==> src/rtl/rom_fetch_pkg.sv <==
// Shared FSM state encoding and default widths for the ROM burst fetcher.
package rom_fetch_pkg;

    localparam int DEF_DATA_W     = 16;
    localparam int DEF_ADDR_W     = 8;
    localparam int DEF_CNT_W      = 8;
    localparam int DEF_FIFO_DEPTH = 4;

    typedef enum logic [1:0] {
        IDLE      = 2'd0,
        ISSUE     = 2'd1,
        DRAIN     = 2'd2,
        ERR_FLUSH = 2'd3
    } state_t;

endpackage

==> src/rtl/rom_fetch_fifo.sv <==
// Output buffer: power-of-two FIFO with flush, simultaneous push/pop even when full.
module rom_fetch_fifo #(
    parameter int WIDTH = 24,
    parameter int DEPTH = 4
) (
    input  logic                       clk,
    input  logic                       rst_n,
    input  logic                       flush,
    input  logic                       wr_en,
    input  logic [WIDTH-1:0]           wr_data,
    input  logic                       rd_en,
    output logic [WIDTH-1:0]           rd_data,
    output logic                       full,
    output logic                       empty,
    output logic [$clog2(DEPTH):0]     count
);

    localparam int AW = $clog2(DEPTH);

    logic [WIDTH-1:0] mem [DEPTH];
    logic [AW-1:0]    wp, rp;
    logic [AW:0]      cnt;
    logic             do_wr, do_rd;

    assign full  = (cnt == (AW+1)'(DEPTH));
    assign empty = (cnt == '0);
    assign count = cnt;
    assign do_rd = rd_en && !empty;
    // A pop frees the slot the push needs, so a full FIFO still accepts.
    assign do_wr = wr_en && (!full || do_rd);
    assign rd_data = mem[rp];

    always_ff @(posedge clk) begin
        if (do_wr) mem[wp] <= wr_data;
    end

    always_ff @(posedge clk or negedge rst_n) begin
        if (!rst_n) begin
            wp  <= '0;
            rp  <= '0;
            cnt <= '0;
        end else if (flush) begin
            wp  <= '0;
            rp  <= '0;
            cnt <= '0;
        end else begin
            if (do_wr) wp <= wp + 1'b1;
            if (do_rd) rp <= rp + 1'b1;
            cnt <= cnt + (AW+1)'(do_wr) - (AW+1)'(do_rd);
        end
    end

endmodule

==> src/rtl/rom_fetch.sv <==
// Burst ROM reader: issues credit-limited reads and buffers words with their addresses.
module rom_fetch
    import rom_fetch_pkg::*;
#(
    parameter int DATA_W     = DEF_DATA_W,
    parameter int ADDR_W     = DEF_ADDR_W,
    parameter int CNT_W      = DEF_CNT_W,
    parameter int FIFO_DEPTH = DEF_FIFO_DEPTH
) (
    input  logic              clk,
    input  logic              rst_n,
    input  logic              start_i,
    input  logic [ADDR_W-1:0] start_addr_i,
    input  logic [CNT_W-1:0]  count_i,
    output logic              busy_o,
    output logic              done_o,
    output logic              err_o,
    output logic              rom_en_o,
    output logic [ADDR_W-1:0] rom_addr_o,
    input  logic [DATA_W-1:0] rom_data_i,
    input  logic              rom_error_i,
    output logic              out_valid_o,
    input  logic              out_ready_i,
    output logic [DATA_W-1:0] out_data_o,
    output logic [ADDR_W-1:0] out_addr_o
);

    localparam int CW = $clog2(FIFO_DEPTH) + 1;

    state_t            state, state_nx;
    logic [ADDR_W-1:0] addr, pend_addr;
    logic [CNT_W-1:0]  left;
    logic              pend, err, zero_done, drain_done;
    logic              accept, active, credit, issue, ret_ok, ret_err, flush, pop;
    logic [CW-1:0]     fifo_count;
    logic              fifo_full, fifo_empty;
    logic [ADDR_W+DATA_W-1:0] fifo_rd;

    assign accept  = start_i && (state == IDLE);
    assign active  = (state == ISSUE) || (state == DRAIN);
    assign ret_err = pend && rom_error_i && active;
    assign ret_ok  = pend && !rom_error_i && active;
    // Credit counts the word still in flight so a full FIFO can never be overrun.
    assign credit  = (32'(fifo_count) + 32'(pend)) < FIFO_DEPTH;
    assign issue   = (state == ISSUE) && credit && !ret_err;
    assign flush   = ret_err || (state == ERR_FLUSH);
    assign pop     = out_valid_o && out_ready_i;

    assign busy_o      = (state != IDLE);
    assign err_o       = err;
    assign rom_en_o    = issue;
    assign rom_addr_o  = addr;
    assign out_valid_o = !fifo_empty && (state != ERR_FLUSH);
    assign out_addr_o  = fifo_rd[ADDR_W+DATA_W-1:DATA_W];
    assign out_data_o  = fifo_rd[DATA_W-1:0];
    assign done_o      = drain_done || (state == ERR_FLUSH) || zero_done;

    always_comb begin
        state_nx   = state;
        drain_done = 1'b0;
        case (state)
            IDLE:      if (start_i && count_i != '0) state_nx = ISSUE;
            ISSUE: begin
                if (ret_err)                        state_nx = ERR_FLUSH;
                else if (issue && left == CNT_W'(1)) state_nx = DRAIN;
            end
            DRAIN: begin
                if (ret_err) state_nx = ERR_FLUSH;
                else if (fifo_empty && !pend) begin
                    state_nx   = IDLE;
                    drain_done = 1'b1;
                end
            end
            ERR_FLUSH: state_nx = IDLE;
            default:   state_nx = IDLE;
        endcase
    end

    always_ff @(posedge clk or negedge rst_n) begin
        if (!rst_n) begin
            state     <= IDLE;
            addr      <= '0;
            pend_addr <= '0;
            left      <= '0;
            pend      <= 1'b0;
            err       <= 1'b0;
            zero_done <= 1'b0;
        end else begin
            state     <= state_nx;
            pend      <= issue;
            zero_done <= accept && (count_i == '0);
            if (accept) begin
                addr <= start_addr_i;
                left <= count_i;
                err  <= 1'b0;
            end
            if (issue) begin
                addr      <= addr + 1'b1;
                left      <= left - 1'b1;
                pend_addr <= addr;
            end
            if (ret_err) err <= 1'b1;
        end
    end

    rom_fetch_fifo #(
        .WIDTH (ADDR_W + DATA_W),
        .DEPTH (FIFO_DEPTH)
    ) u_fifo (
        .clk     (clk),
        .rst_n   (rst_n),
        .flush   (flush),
        .wr_en   (ret_ok),
        .wr_data ({pend_addr, rom_data_i}),
        .rd_en   (pop),
        .rd_data (fifo_rd),
        .full    (fifo_full),
        .empty   (fifo_empty),
        .count   (fifo_count)
    );

endmodule

==> config.mk <==
export PLATFORM = ihp-sg13g2
export DESIGN_NAME = rom_fetch
export DESIGN_NICKNAME = d
export VERILOG_FILES = /design/src/rtl/rom_fetch_pkg.sv /design/src/rtl/rom_fetch_fifo.sv /design/src/rtl/rom_fetch.sv
export SDC_FILE = /design/constraint.sdc
export NUM_CORES = 1
export LEC_CHECK = 0
export BUFFER_PORTS_ARGS = -buffer_cell sg13g2_buf_1
export CAP_MARGIN = 10
export CORE_ASPECT_RATIO = 1.2
export CORE_MARGIN = 22
export CORE_UTILIZATION = 58
export DETAILED_ROUTE_END_ITERATION = 10
export PLACE_DENSITY = 0.82
export SETUP_SLACK_MARGIN = 0.2
export SYNTH_ARGS = -nofsm -noshare
export SYNTH_HDL_FRONTEND = slang
export SYNTH_SLANG_ARGS = --single-unit
==> constraint.sdc <==
create_clock -name clk -period 1.65 [get_ports clk]
set_input_delay 0.165 -clock clk [delete_from_list [all_inputs] [get_ports clk]]
set_output_delay 0.165 -clock clk [all_outputs]
set_load 0.02 [all_outputs]
==> results of run 1 <==
==> worst max-delay path, cell delays in order, from the launching register on <==
cell	delay [ns]
dfrbpq_1	0.23
a21o_1	0.16
a21oi_2	0.09
nand2_2	0.08
inv_2	0.06
buf_1	0.13
buf_1	0.15
==> cell type report <==
| type | count | area share |
|---|---|---|
| clock buffers | 49 | 0.106 |
| clock inverters | 4 | 0.00153 |
| inverters | 17 | 0.00664 |
| multi-input cells | 286 | 0.304 |
| flip-flops and latches | 132 | 0.455 |
| tie cells | 96 | 0.0490 |
| repair buffers | 130 | 0.0777 |
==> power by group through the flow <==
stage,clock network [mW],registers (mW),logic (mW)
finish,4.03,6.83,3.54
global route,4.21,6.94,3.84
CTS,4.07,6.83,3.52
detailed placement,0,6.83,3.43
global placement,0,6.78,3.37
floorplan,0,6.60,2.83
==> path summary, 6_finish.rpt <==
path	startpoint	slack (ns)	cells after the start	to
max in group asynchronous	rst_n	1.13	3	u_fifo.wp[0]
worst max register to register	pend	0.27	7	u_fifo.mem[2][21]
worst min register to register	err_o	0.31	2	err_o
worst max-delay path	u_fifo.count[1]	0.20	6	rom_en_o
worst min-delay path	start_addr_i[6]	0.02	3	rom_addr_o[6]
min in group asynchronous	rst_n	0.05	1	rom_addr_o[3]
==> timing repair <==
item | in CTS | in global routing
resized for setup | 7 | 11
pin swaps | 2 | 4
endpoints found under the hold margin | 7 | 1
setup buffers | 2 | 5
endpoints found under the setup margin | 20 | 86
hold buffers | 7 | 1
==> per-layer routing <==
metal,wire length [um],share of wire
Metal5,13,0.00065
Metal4,476,0.024
Metal3,8360,0.42
Metal2,11300,0.56
==> cells by family (layout without fill, tap and decap cells) <==
kind of cell,count (synthesis),in the layout,synth area share
other,1,96,0.000635
buffers and inverters,51,200,0.0572
muxes,124,124,0.239
xor gates and xnor gates,6,6,0.00762
and+or+nand+nor,96,96,0.0764
AOI/OAI and AO/OA,60,60,0.0536
DFF,132,132,0.566
==> state kept, by name, indices dropped and copies added (netlist names) <==
name	flops
u_fifo.mem	96
left	8
pend_addr	8
rom_addr_o	8
u_fifo.count	3
state	2
u_fifo.rp	2
u_fifo.wp	2
err_o	1
pend	1
zero_done	1
==> layout by cell type, fill, tap and decap left out, types with 2 or more instances in the layout <==
cell           instances
a21o_1                 7
dlygate4sd3_1          8
nor2_1                19
a22oi_1                6
a221oi_1               5
o21ai_1               24
nand3b_1               3
nand4_1                3
buf_16                16
nand2_2                2
nand2b_1               4
buf_8                 34
nor3_1                 5
nand2_1               22
buf_1                100
nor2b_1                3
and2_1                 6
nor4_1                 3
nor3_2                 5
buf_4                  6
nor2_2                 2
inv_1                 20
tiehi                 96
dfrbpq_1             131
buf_2                 15
or3_1                  2
or2_1                  2
nand3_1               11
mux2_1               100
mux4_1                24
a21oi_1               17
xnor2_1                5
==> cells in the mapped netlist, types with 3 or more instances <==
cell and count:
nor3_1 6, buf_1 12, a21oi_1 17, and2_1 6
a21o_1 7, nor2b_1 4, nor3_2 4, nand3_1 11
nor4_1 3, dfrbpq_1 132, a221oi_1 5, nand3b_1 3
nor2_1 20, nand2b_1 4, o21ai_1 24, nand4_1 3
nand2_1 22, a22oi_1 6, mux2_1 100, mux4_1 24
xnor2_1 5, buf_8 13, buf_2 5, inv_1 16
==> stage by stage <==
stage / power, mW / worst slack, ns / area (um^2)
6_report: 14.4 / 0.204 / 14200
5_1_grt: 15.0 / 0.111 / 14200
4_1_cts: 14.4 / 0.189 / 14100
3_5_place_dp: 10.3 / 0.210 / 12400
3_3_place_gp: 10.2 / 0.248 / 12400
2_1_floorplan: 9.43 / 0.454 / 12100
==> results.md, run 1 <==
- Avg Cell Area, Syn: about 24 um^2
- Slew @ Worst Pin: 0.359 ns
- Worst-case clock buffer depth: 3
- I/O pin cnt: 74
- Required time of the worst setup path: around 1.5 ns
- DRT Wirelength: slightly above 20 mm
- Gr busiest metal: Metal2
- Kind of critical path: flop to primary output
- FF+latch area: between 6000 and 7000 um^2
- Int Power: between 10 and 15 mW
- Global route overflow: 0
- Placer Congestion: 0.531
- Initial Util: 0.592
- Hold Vio Cnt, Final: 0
- Metal4 Usage GRT: 0.00107
- Metal2 Track Usage GR: 0.213
- CP max FO: 8
- Port Buffers: between 70 and 80
- Grt Metal3 use: 0.124
- Site row count: 40
- Largest net degree at the start of global routing: 17
- Outcome: finished with violations
- Pwr Density: slightly above 1000 nW/um^2
- Worst-Skew Late Latency: between 0.3 and 0.4 ns
- Fin crit share: 0.876
- Final cell count without fillers: between 700 and 800
- Share of cells above drive strength 1: 0.119
- Detailed placer's ending HPWL: 14.1 mm
- Yosys top cell by area: dfrbpq_1
- Worst IR drop on VDD: 16400 uV
- Sink Count: between 100 and 150
- Max-fanout violation count: 1
- Fin. max-slew vios: 0
- CP arrival: 1.28 ns
- Max-Cap Viols: 0
- Layout Nets: about 750
- Global-route wire length before repair: 31.5 mm
- Number of global-route vias before repair: around 4600
- Failing checks: fanout limit
- Final worst path period need: between 1 and 1.5 ns
- Routed len/inst: between 20 and 30 um
- Lkg Pwr: 445 nW
- Top_reg_cell synth: dfrbpq_1
- Top cells by area, synth: dfrbpq_1 57%, mux2_1 16%, mux4_1 8.0%
- CTS Buf Count: between 40 and 50
- Initial drt markers: 236
- Clock power frac: 0.280
- Sequential area share after synthesis: 0.566
- Mapped cell area: 11400 um^2
- CTS tree: built
- ANT nets after route: 0
- GRT Total Usage: 0.0821
- Initial antenna violation count: 0
- Layout area overhead: 24.3%
- Filler instances: 704
- # DRC: 0
- Worst rel slew slack: 0.857
- Number of diodes: 0
- Final setup viols: 0
- Logic pwr share: 0.246
- Worst setup SP type: flop
- F_max: 692 MHz
- Post-synth top area share: 0.566
- # Taps: 0
- Cells after Synth: between 400 and 500
- Die Y: about 200 um
- Area of the multi-input gates: 4320 um^2
- Die Footprint: ~34000 um^2
- H-tree depth: 5
- Hold Path Class: input port to flop
- Final Core Density: 0.736
- Crit. End Element: primary output
- Avg Vias per Cell: ~6
- TNS Setup: 0 ns
- Root buffer cell: buf_8
- Clock skew: approximately 0.010 ns
- Core region area: ~19000 um^2
- Switching Power: 3.48 mW
- Distinct cell type count after synthesis: 37
- Switching fraction of total power: 0.242
- RSZ-0062 raised after global routing: yes
- Ys Warns: 1
- Final hold slack: around 0.018 ns
- Worst-path clk slew: approximately 0.02 ns
- Drt first pass iters: 4
- Die width: between 150 and 200 um
- Inst Count DP: 646
- Vias: 4294
- Sequential share of power: 0.474
- Synth Register Bits: between 100 and 150
(Power assumes the default switching activity.)
==> run 2, diff against run 1 <==
CELL_PAD_IN_SITES_DETAIL_PLACEMENT = 1   (was unset)
CELL_PAD_IN_SITES_GLOBAL_PLACEMENT = 2   (was unset)
CORE_UTILIZATION = 43   (was 58)
PLACE_DENSITY = unset   (was 0.82)
PLACE_DENSITY_LB_ADDON = 0.1   (was unset)
==> run 2 against run 1 <==
The flow still finishes with violations (fanout limit). Sequential power down 0.6%. Critical path depth unchanged. Clock-buffer cell count unchanged. Design area up 1.5%. Sequential share of layout area down 0.65 points. Die area up 26%. Critical path type unchanged. Highest routed layer is now Metal4. Via count down 2.4%.
==> results.md, run 2 (same netlist as run 1, synthesis figures left out) <==
- Max incr delay on CP: around 0.2 ns
- Hold Path Class: input port to flop
- Logic pwr share: 0.254
- Die Y: around 220 um
- CP max FO: 6
- # DRC: 0
- Final setup viols: 0
- Site row count: 47
- Largest net degree at the start of global routing: 17
- Global-route wire length before repair: about 33 mm
- Final hold slack: around 0.015 ns
- I/O pin cnt: 74
- Final instance area: approximately 14000 um^2
- CTS tree: built
- Detailed placer's ending HPWL: about 16 mm
- Max-Cap Viols: 0
- Worst path slowest cell: dfrbpq_1
- Worst rel slew slack: 0.846
- Worst setup SP type: flop
- Pwr Density: about 1000 nW/um^2
- TNS Setup: 0 ns
- Number of global-route vias before repair: between 4000 and 5000
- Die width: 193 um
- DRT Wirelength: 21.0 mm
- Total design power: between 10 and 15 mW
- Worst-Skew Late Latency: 0.38 ns
- Most flop-heavy register: u_fifo.mem
- Share of cells above drive strength 1: 0.125
- Port Buffers: between 70 and 80
- F_max: just over 700 MHz
- Sink Count: about 130
- Routed len/inst: between 20 and 30 um
- Initial antenna violation count: 0
- R2R Setup Slk: between 0.2 and 0.3 ns
- Layout area overhead: 26.2%
- Clock power frac: 0.278
- Layout Nets: around 770
- Outcome: finished with violations
- Commonest non-fill, non-tap cells in the layout: 128 x dfrbpq_1, 107 x buf_1, 100 x mux2_1
- Worst hold path cell count: 3
- Worst IR drop on VDD: roughly 13000 uV
- Switching Power: between 3 and 4 mW
- Required time of the worst setup path: about 1.5 ns
- Placer Congestion: ~0.51
- Switching fraction of total power: 0.241
- Int Power: roughly 11 mW
- Inst Count DP: about 650
- RSZ-0062 raised after global routing: no
- Core region area: 26400 um^2
- CP arrival: about 1.2 ns
- # Taps: 0
- FF-to-FF path depth: 8
- Worst-path clk slew: approximately 0.020 ns
- CTS Buf Count: between 40 and 50
- Cell Area, Placed: 12500 um^2
- Fin. max-slew vios: 0
- Final worst path period need: between 1 and 1.5 ns
- Lkg Pwr: roughly 800 nW
- Avg Vias per Cell: 5.74
- Final cell count without fillers: 730
- CP dominant cell by count: buf_2
- Die Footprint: 42900 um^2
- Max-fanout violation count: 1
- Drt first pass iters: 4
- Most common cell after layout, fill and taps aside: dfrbpq_1
- Critical-path cell list: buf_2 > nor3_2 > nor2b_2 > o21ai_1 > nand2b_1 > buf_2
- Slew @ Worst Pin: 0.385 ns
- ANT nets after route: 0
- Kind of critical path: flop to primary output
- Number of diodes: 0
- Clock skew: about 0.016 ns
- Failing checks: fanout limit
- Sequential share of power: 0.469
- Fin crit share: 0.837
- Root buffer cell: buf_8
- Vias: 4190
- H-tree depth: 5
- Worst-case clock buffer depth: 3
- Initial drt markers: around 120
- WHS Endpoint: rom_addr_o[7]
- Max reg flops: 96
- Reg2Reg Capture Point: u_fifo.mem[1][0]
- GRT Total Usage: 0.0674
- Global route overflow: 0
- Crit. End Element: primary output
- Hold Vio Cnt, Final: 0
- Hold path start: start_addr_i[7]
- Initial Util: 0.434
- RR Startpoint: state[0]
run 2: cell types whose count changed in the layout (fill, tap and decap cells not counted), sizes merged:
cell         before  now
buf             171  181
dlygate4sd3       8   14
run 2: area by class of cell:
class | instances | area [um^2]
Clock inverter | 4 | 21.8
Fill cell | 1580 | 11900
Sequential cell | 132 | 6470
Clock buffer | 49 | 1500
Multi-Input combinational cell | 286 | 4320
Tie cell | 96 | 697
Inverter | 17 | 98.0
Timing Repair Buffer | 146 | 1310
run 2: power groups by stage:
stage / clock network (mW) / logic (mW) / registers, mW
final: 4.02 / 3.68 / 6.79
after global routing: 4.24 / 4.02 / 6.92
after global placement: 0 / 3.49 / 6.81
after detailed placement: 0 / 3.54 / 6.85
after CTS: 4.08 / 3.65 / 6.81
after floorplan: 0 / 2.83 / 6.60
run 2: timing repair:
item	CTS	global route
setup buffers	7	7
cloned	0	0
endpoints found under the hold margin	9	10
pin swaps	2	3
resized for setup	13	10
endpoints found under the setup margin	55	67
hold buffers	9	5
run 2: critical path: cells and delay by family (launching register included):
| kind | cells | cell delay [ns] |
|---|---|---|
| AO/OA/AOI/OAI | 1 | 0.09 |
| AND/OR/NAND/NOR | 3 | 0.32 |
| flip-flops | 1 | 0.20 |
| buffers and inverters | 2 | 0.22 |
run 2: per-stage QoR:
stage	setup WS, ns	utilization
finish	0.269	0.547
global route	0.184	0.547
CTS	0.182	0.541
detailed placement	0.121	0.473
global placement	0.184	0.473
floorplan	0.454	-
run 2: worst max path at each step:
stage | startpoint | endpoint | slack (ns) | depth (start not counted)
floorplan | state[1] | u_fifo.mem[0][16] | 0.45 | 8
global placement | rom_error_i | u_fifo.mem[1][1] | 0.18 | 8
detailed placement | rom_error_i | u_fifo.mem[1][8] | 0.12 | 8
CTS | state[0] | rom_en_o | 0.18 | 6
global route | u_fifo.count[0] | done_o | 0.18 | 6
finish | u_fifo.count[0] | done_o | 0.27 | 6
run 2: layer usage:
layer | GRT usage | share of wire | wire length, um
Metal5 | 0 | 0 | 0
Metal4 | 0 | 0.0041 | 87
Metal3 | 0.103 | 0.42 | 8900
Metal2 | 0.175 | 0.57 | 12000
==> run 3, diff against run 2 <==
clock period = 1.4 ns   (was 1.65 ns; I/O delays follow)
==> run 3 against run 2 <==
The flow still finishes with violations (fanout limit). Worst hold slack better by 0.0037 ns. Clock-buffer cell count unchanged. Power up 26%. Clock skew up 0.0051 ns. Via count up 6.8%. Non-clock buffer count up 57. Wire length up 7.6%. Global-route usage up 0.50 points. Sequential power up 18%. Combinational power up 50%.
==> results.md, run 3 (same netlist as run 1, synthesis figures left out) <==
- CP arrival: 1.55 ns
- Routed len/inst: between 20 and 30 um
- Max-Cap Viols: 0
- Root buffer cell: buf_8
- Hold Vio Cnt, Final: 0
- Switching fraction of total power: 0.241
- Most common cell after layout, fill and taps aside: dfrbpq_1
- Logic pwr share: 0.301
- # DRC: 0
- CTS Buf Count: 49
- CTS tree: built
- Die Footprint: between 40000 and 50000 um^2
- Most flop-heavy register: u_fifo.mem
- Int Power: 13.9 mW
- Clock power frac: 0.261
- Final setup viols: 0
- TNS Setup: 0 ns
- Metal2 WL: 13.1 mm
- Failing checks: fanout limit
- Die width: roughly 190 um
- Number of diodes: 0
- CP max FO: 8
- Commonest non-fill, non-tap cells in the layout: 125 x dfrbpq_1, 100 x mux2_1, 96 x tiehi
- Required time of the worst setup path: 1.66 ns
- Switching Power: about 4.4 mW
- Pwr Density: ~1200 nW/um^2
- Final WS setup: between 0.1 and 0.15 ns
- Layout area overhead: 37.6%
- Lkg Pwr: 733 nW
- Site row count: 47
- Metal4 WL: 174 um
- Global-route wire length before repair: approximately 35 mm
- Kind of critical path: flop to flop
- Final worst path period need: around 1.3 ns
- Port Buffers: 73
- Fin crit share: 0.925
- Layout Nets: just over 800
- Share of cells above drive strength 1: 0.210
- Number of global-route vias before repair: around 5000
- Sequential share of power: 0.438
- # Taps: 0
- Worst-path clk slew: ~0.02 ns
- RSZ-0062 raised after global routing: yes
- Final hold slack: 0.0189 ns
- Drt first pass iters: 4
- Crit. End Element: flop
- Slew @ Worst Pin: 0.252 ns
- Clock skew: between 0.02 and 0.025 ns
- Core region area: about 26000 um^2
- Die Y: between 200 and 250 um
- Worst IR drop on VDD: roughly 14000 uV
- ANT nets after route: 0
- Global route overflow: 0
- Worst slack, placed: ~0.026 ns
- Max-fanout violation count: 1
- Final Core Density: 0.597
- Metal3 wire len: 9.36 mm
- Sink Count: 132
- Initial antenna violation count: 0
- H-tree depth: 5
- Worst-case clock buffer depth: 3
- GRT Total Usage: 0.0725
- Fin. max-slew vios: 0
- Worst-Skew Late Latency: 0.38 ns
- Vias: between 4000 and 5000
- Outcome: finished with violations
- Hold Path Class: input port to asynchronous set/reset pin
- Detailed placer's ending HPWL: 16.0 mm
- Placer Congestion: between 0.5 and 0.6
- Initial drt markers: about 150
- Max reg flops: 96
- Worst setup SP type: flop
- F_max: 773 MHz
- Initial Util: 0.434
- DRT Wirelength: ~23 mm
- Largest net degree at the start of global routing: 17
- Avg Vias per Cell: 5.68
- Worst rel slew slack: 0.899
- I/O pin cnt: 74
-- run 3: changes by cell type in the layout (fill, tap and decap cells not counted), moves of 3 or more --
cell | before | now
dfrbpq_2 | 4 | 7
buf_8 | 37 | 59
buf_1 | 107 | 86
dlygate4sd3_1 | 14 | 26
dfrbpq_1 | 128 | 125
buf_4 | 4 | 9
buf_16 | 16 | 24
buf_2 | 17 | 48
-- run 3: what timing repair did --
action	CTS	global route
gates cloned	0	0
endpoints found under the hold margin	35	9
hold buffers	23	3
setup endpoints to repair	115	113
pin swaps	10	10
resized for setup	69	50
setup buffers	29	17
-- run 3: area by class of cell --
type	count	area, um^2
Fill cell	1531	10600
Timing Repair Buffer	203	2590
Clock inverter	4	21.8
Multi-Input combinational cell	286	4330
Tie cell	96	697
Inverter	17	99.8
Clock buffer	49	1500
Sequential cell	132	6480
-- run 3: per-stage QoR --
stage	power (mW)	area (um^2)	instances
after floorplan	11.1	12100	565
after global placement	12.2	12600	662
after detailed placement	12.4	12600	662
after CTS	17.8	15200	767
after global routing	19.1	15700	787
final	18.3	15700	787
-- run 3: power groups by stage --
stage,clock network (mW),registers [mW],logic (mW)
floorplan,0,7.78,3.34
global placement,0,8.03,4.22
detailed placement,0,8.08,4.27
CTS,4.82,8.03,4.96
global route,5.02,8.16,5.96
finish,4.78,8.01,5.51
-- run 3: metal layers --
metal	global-route usage	vias to the layer above	part of all wire
Metal1	-	2369	-
Metal2	0.190	2085	0.58
Metal3	0.109	20	0.41
Metal4	0	0	0.0077
Metal5	0	-	0
-- run 3: path summary, 6_finish.rpt --
path / from / to / slack (ns) / depth (start not counted)
max in group asynchronous: rst_n / state[1] / 0.98 / 3
setup reg to reg: state[0] / u_fifo.mem[0][11] / 0.11 / 10
hold / removal: rst_n / rom_addr_o[5] / 0.02 / 1
setup / recovery: state[0] / u_fifo.mem[0][11] / 0.11 / 10
hold reg to reg: err_o / err_o / 0.30 / 2
min in group clk: rom_data_i[6] / u_fifo.mem[3][6] / 0.02 / 2
-- run 3: critical path, cell delays in order, from the launching register on --
cell and delay, ns:
dfrbpq_2 0.20, buf_2 0.09, xnor2_1 0.10, nor2_2 0.07, o21ai_1 0.05, buf_2 0.11
nor3_2 0.11, buf_2 0.13, buf_2 0.09, buf_8 0.09, mux2_1 0.16
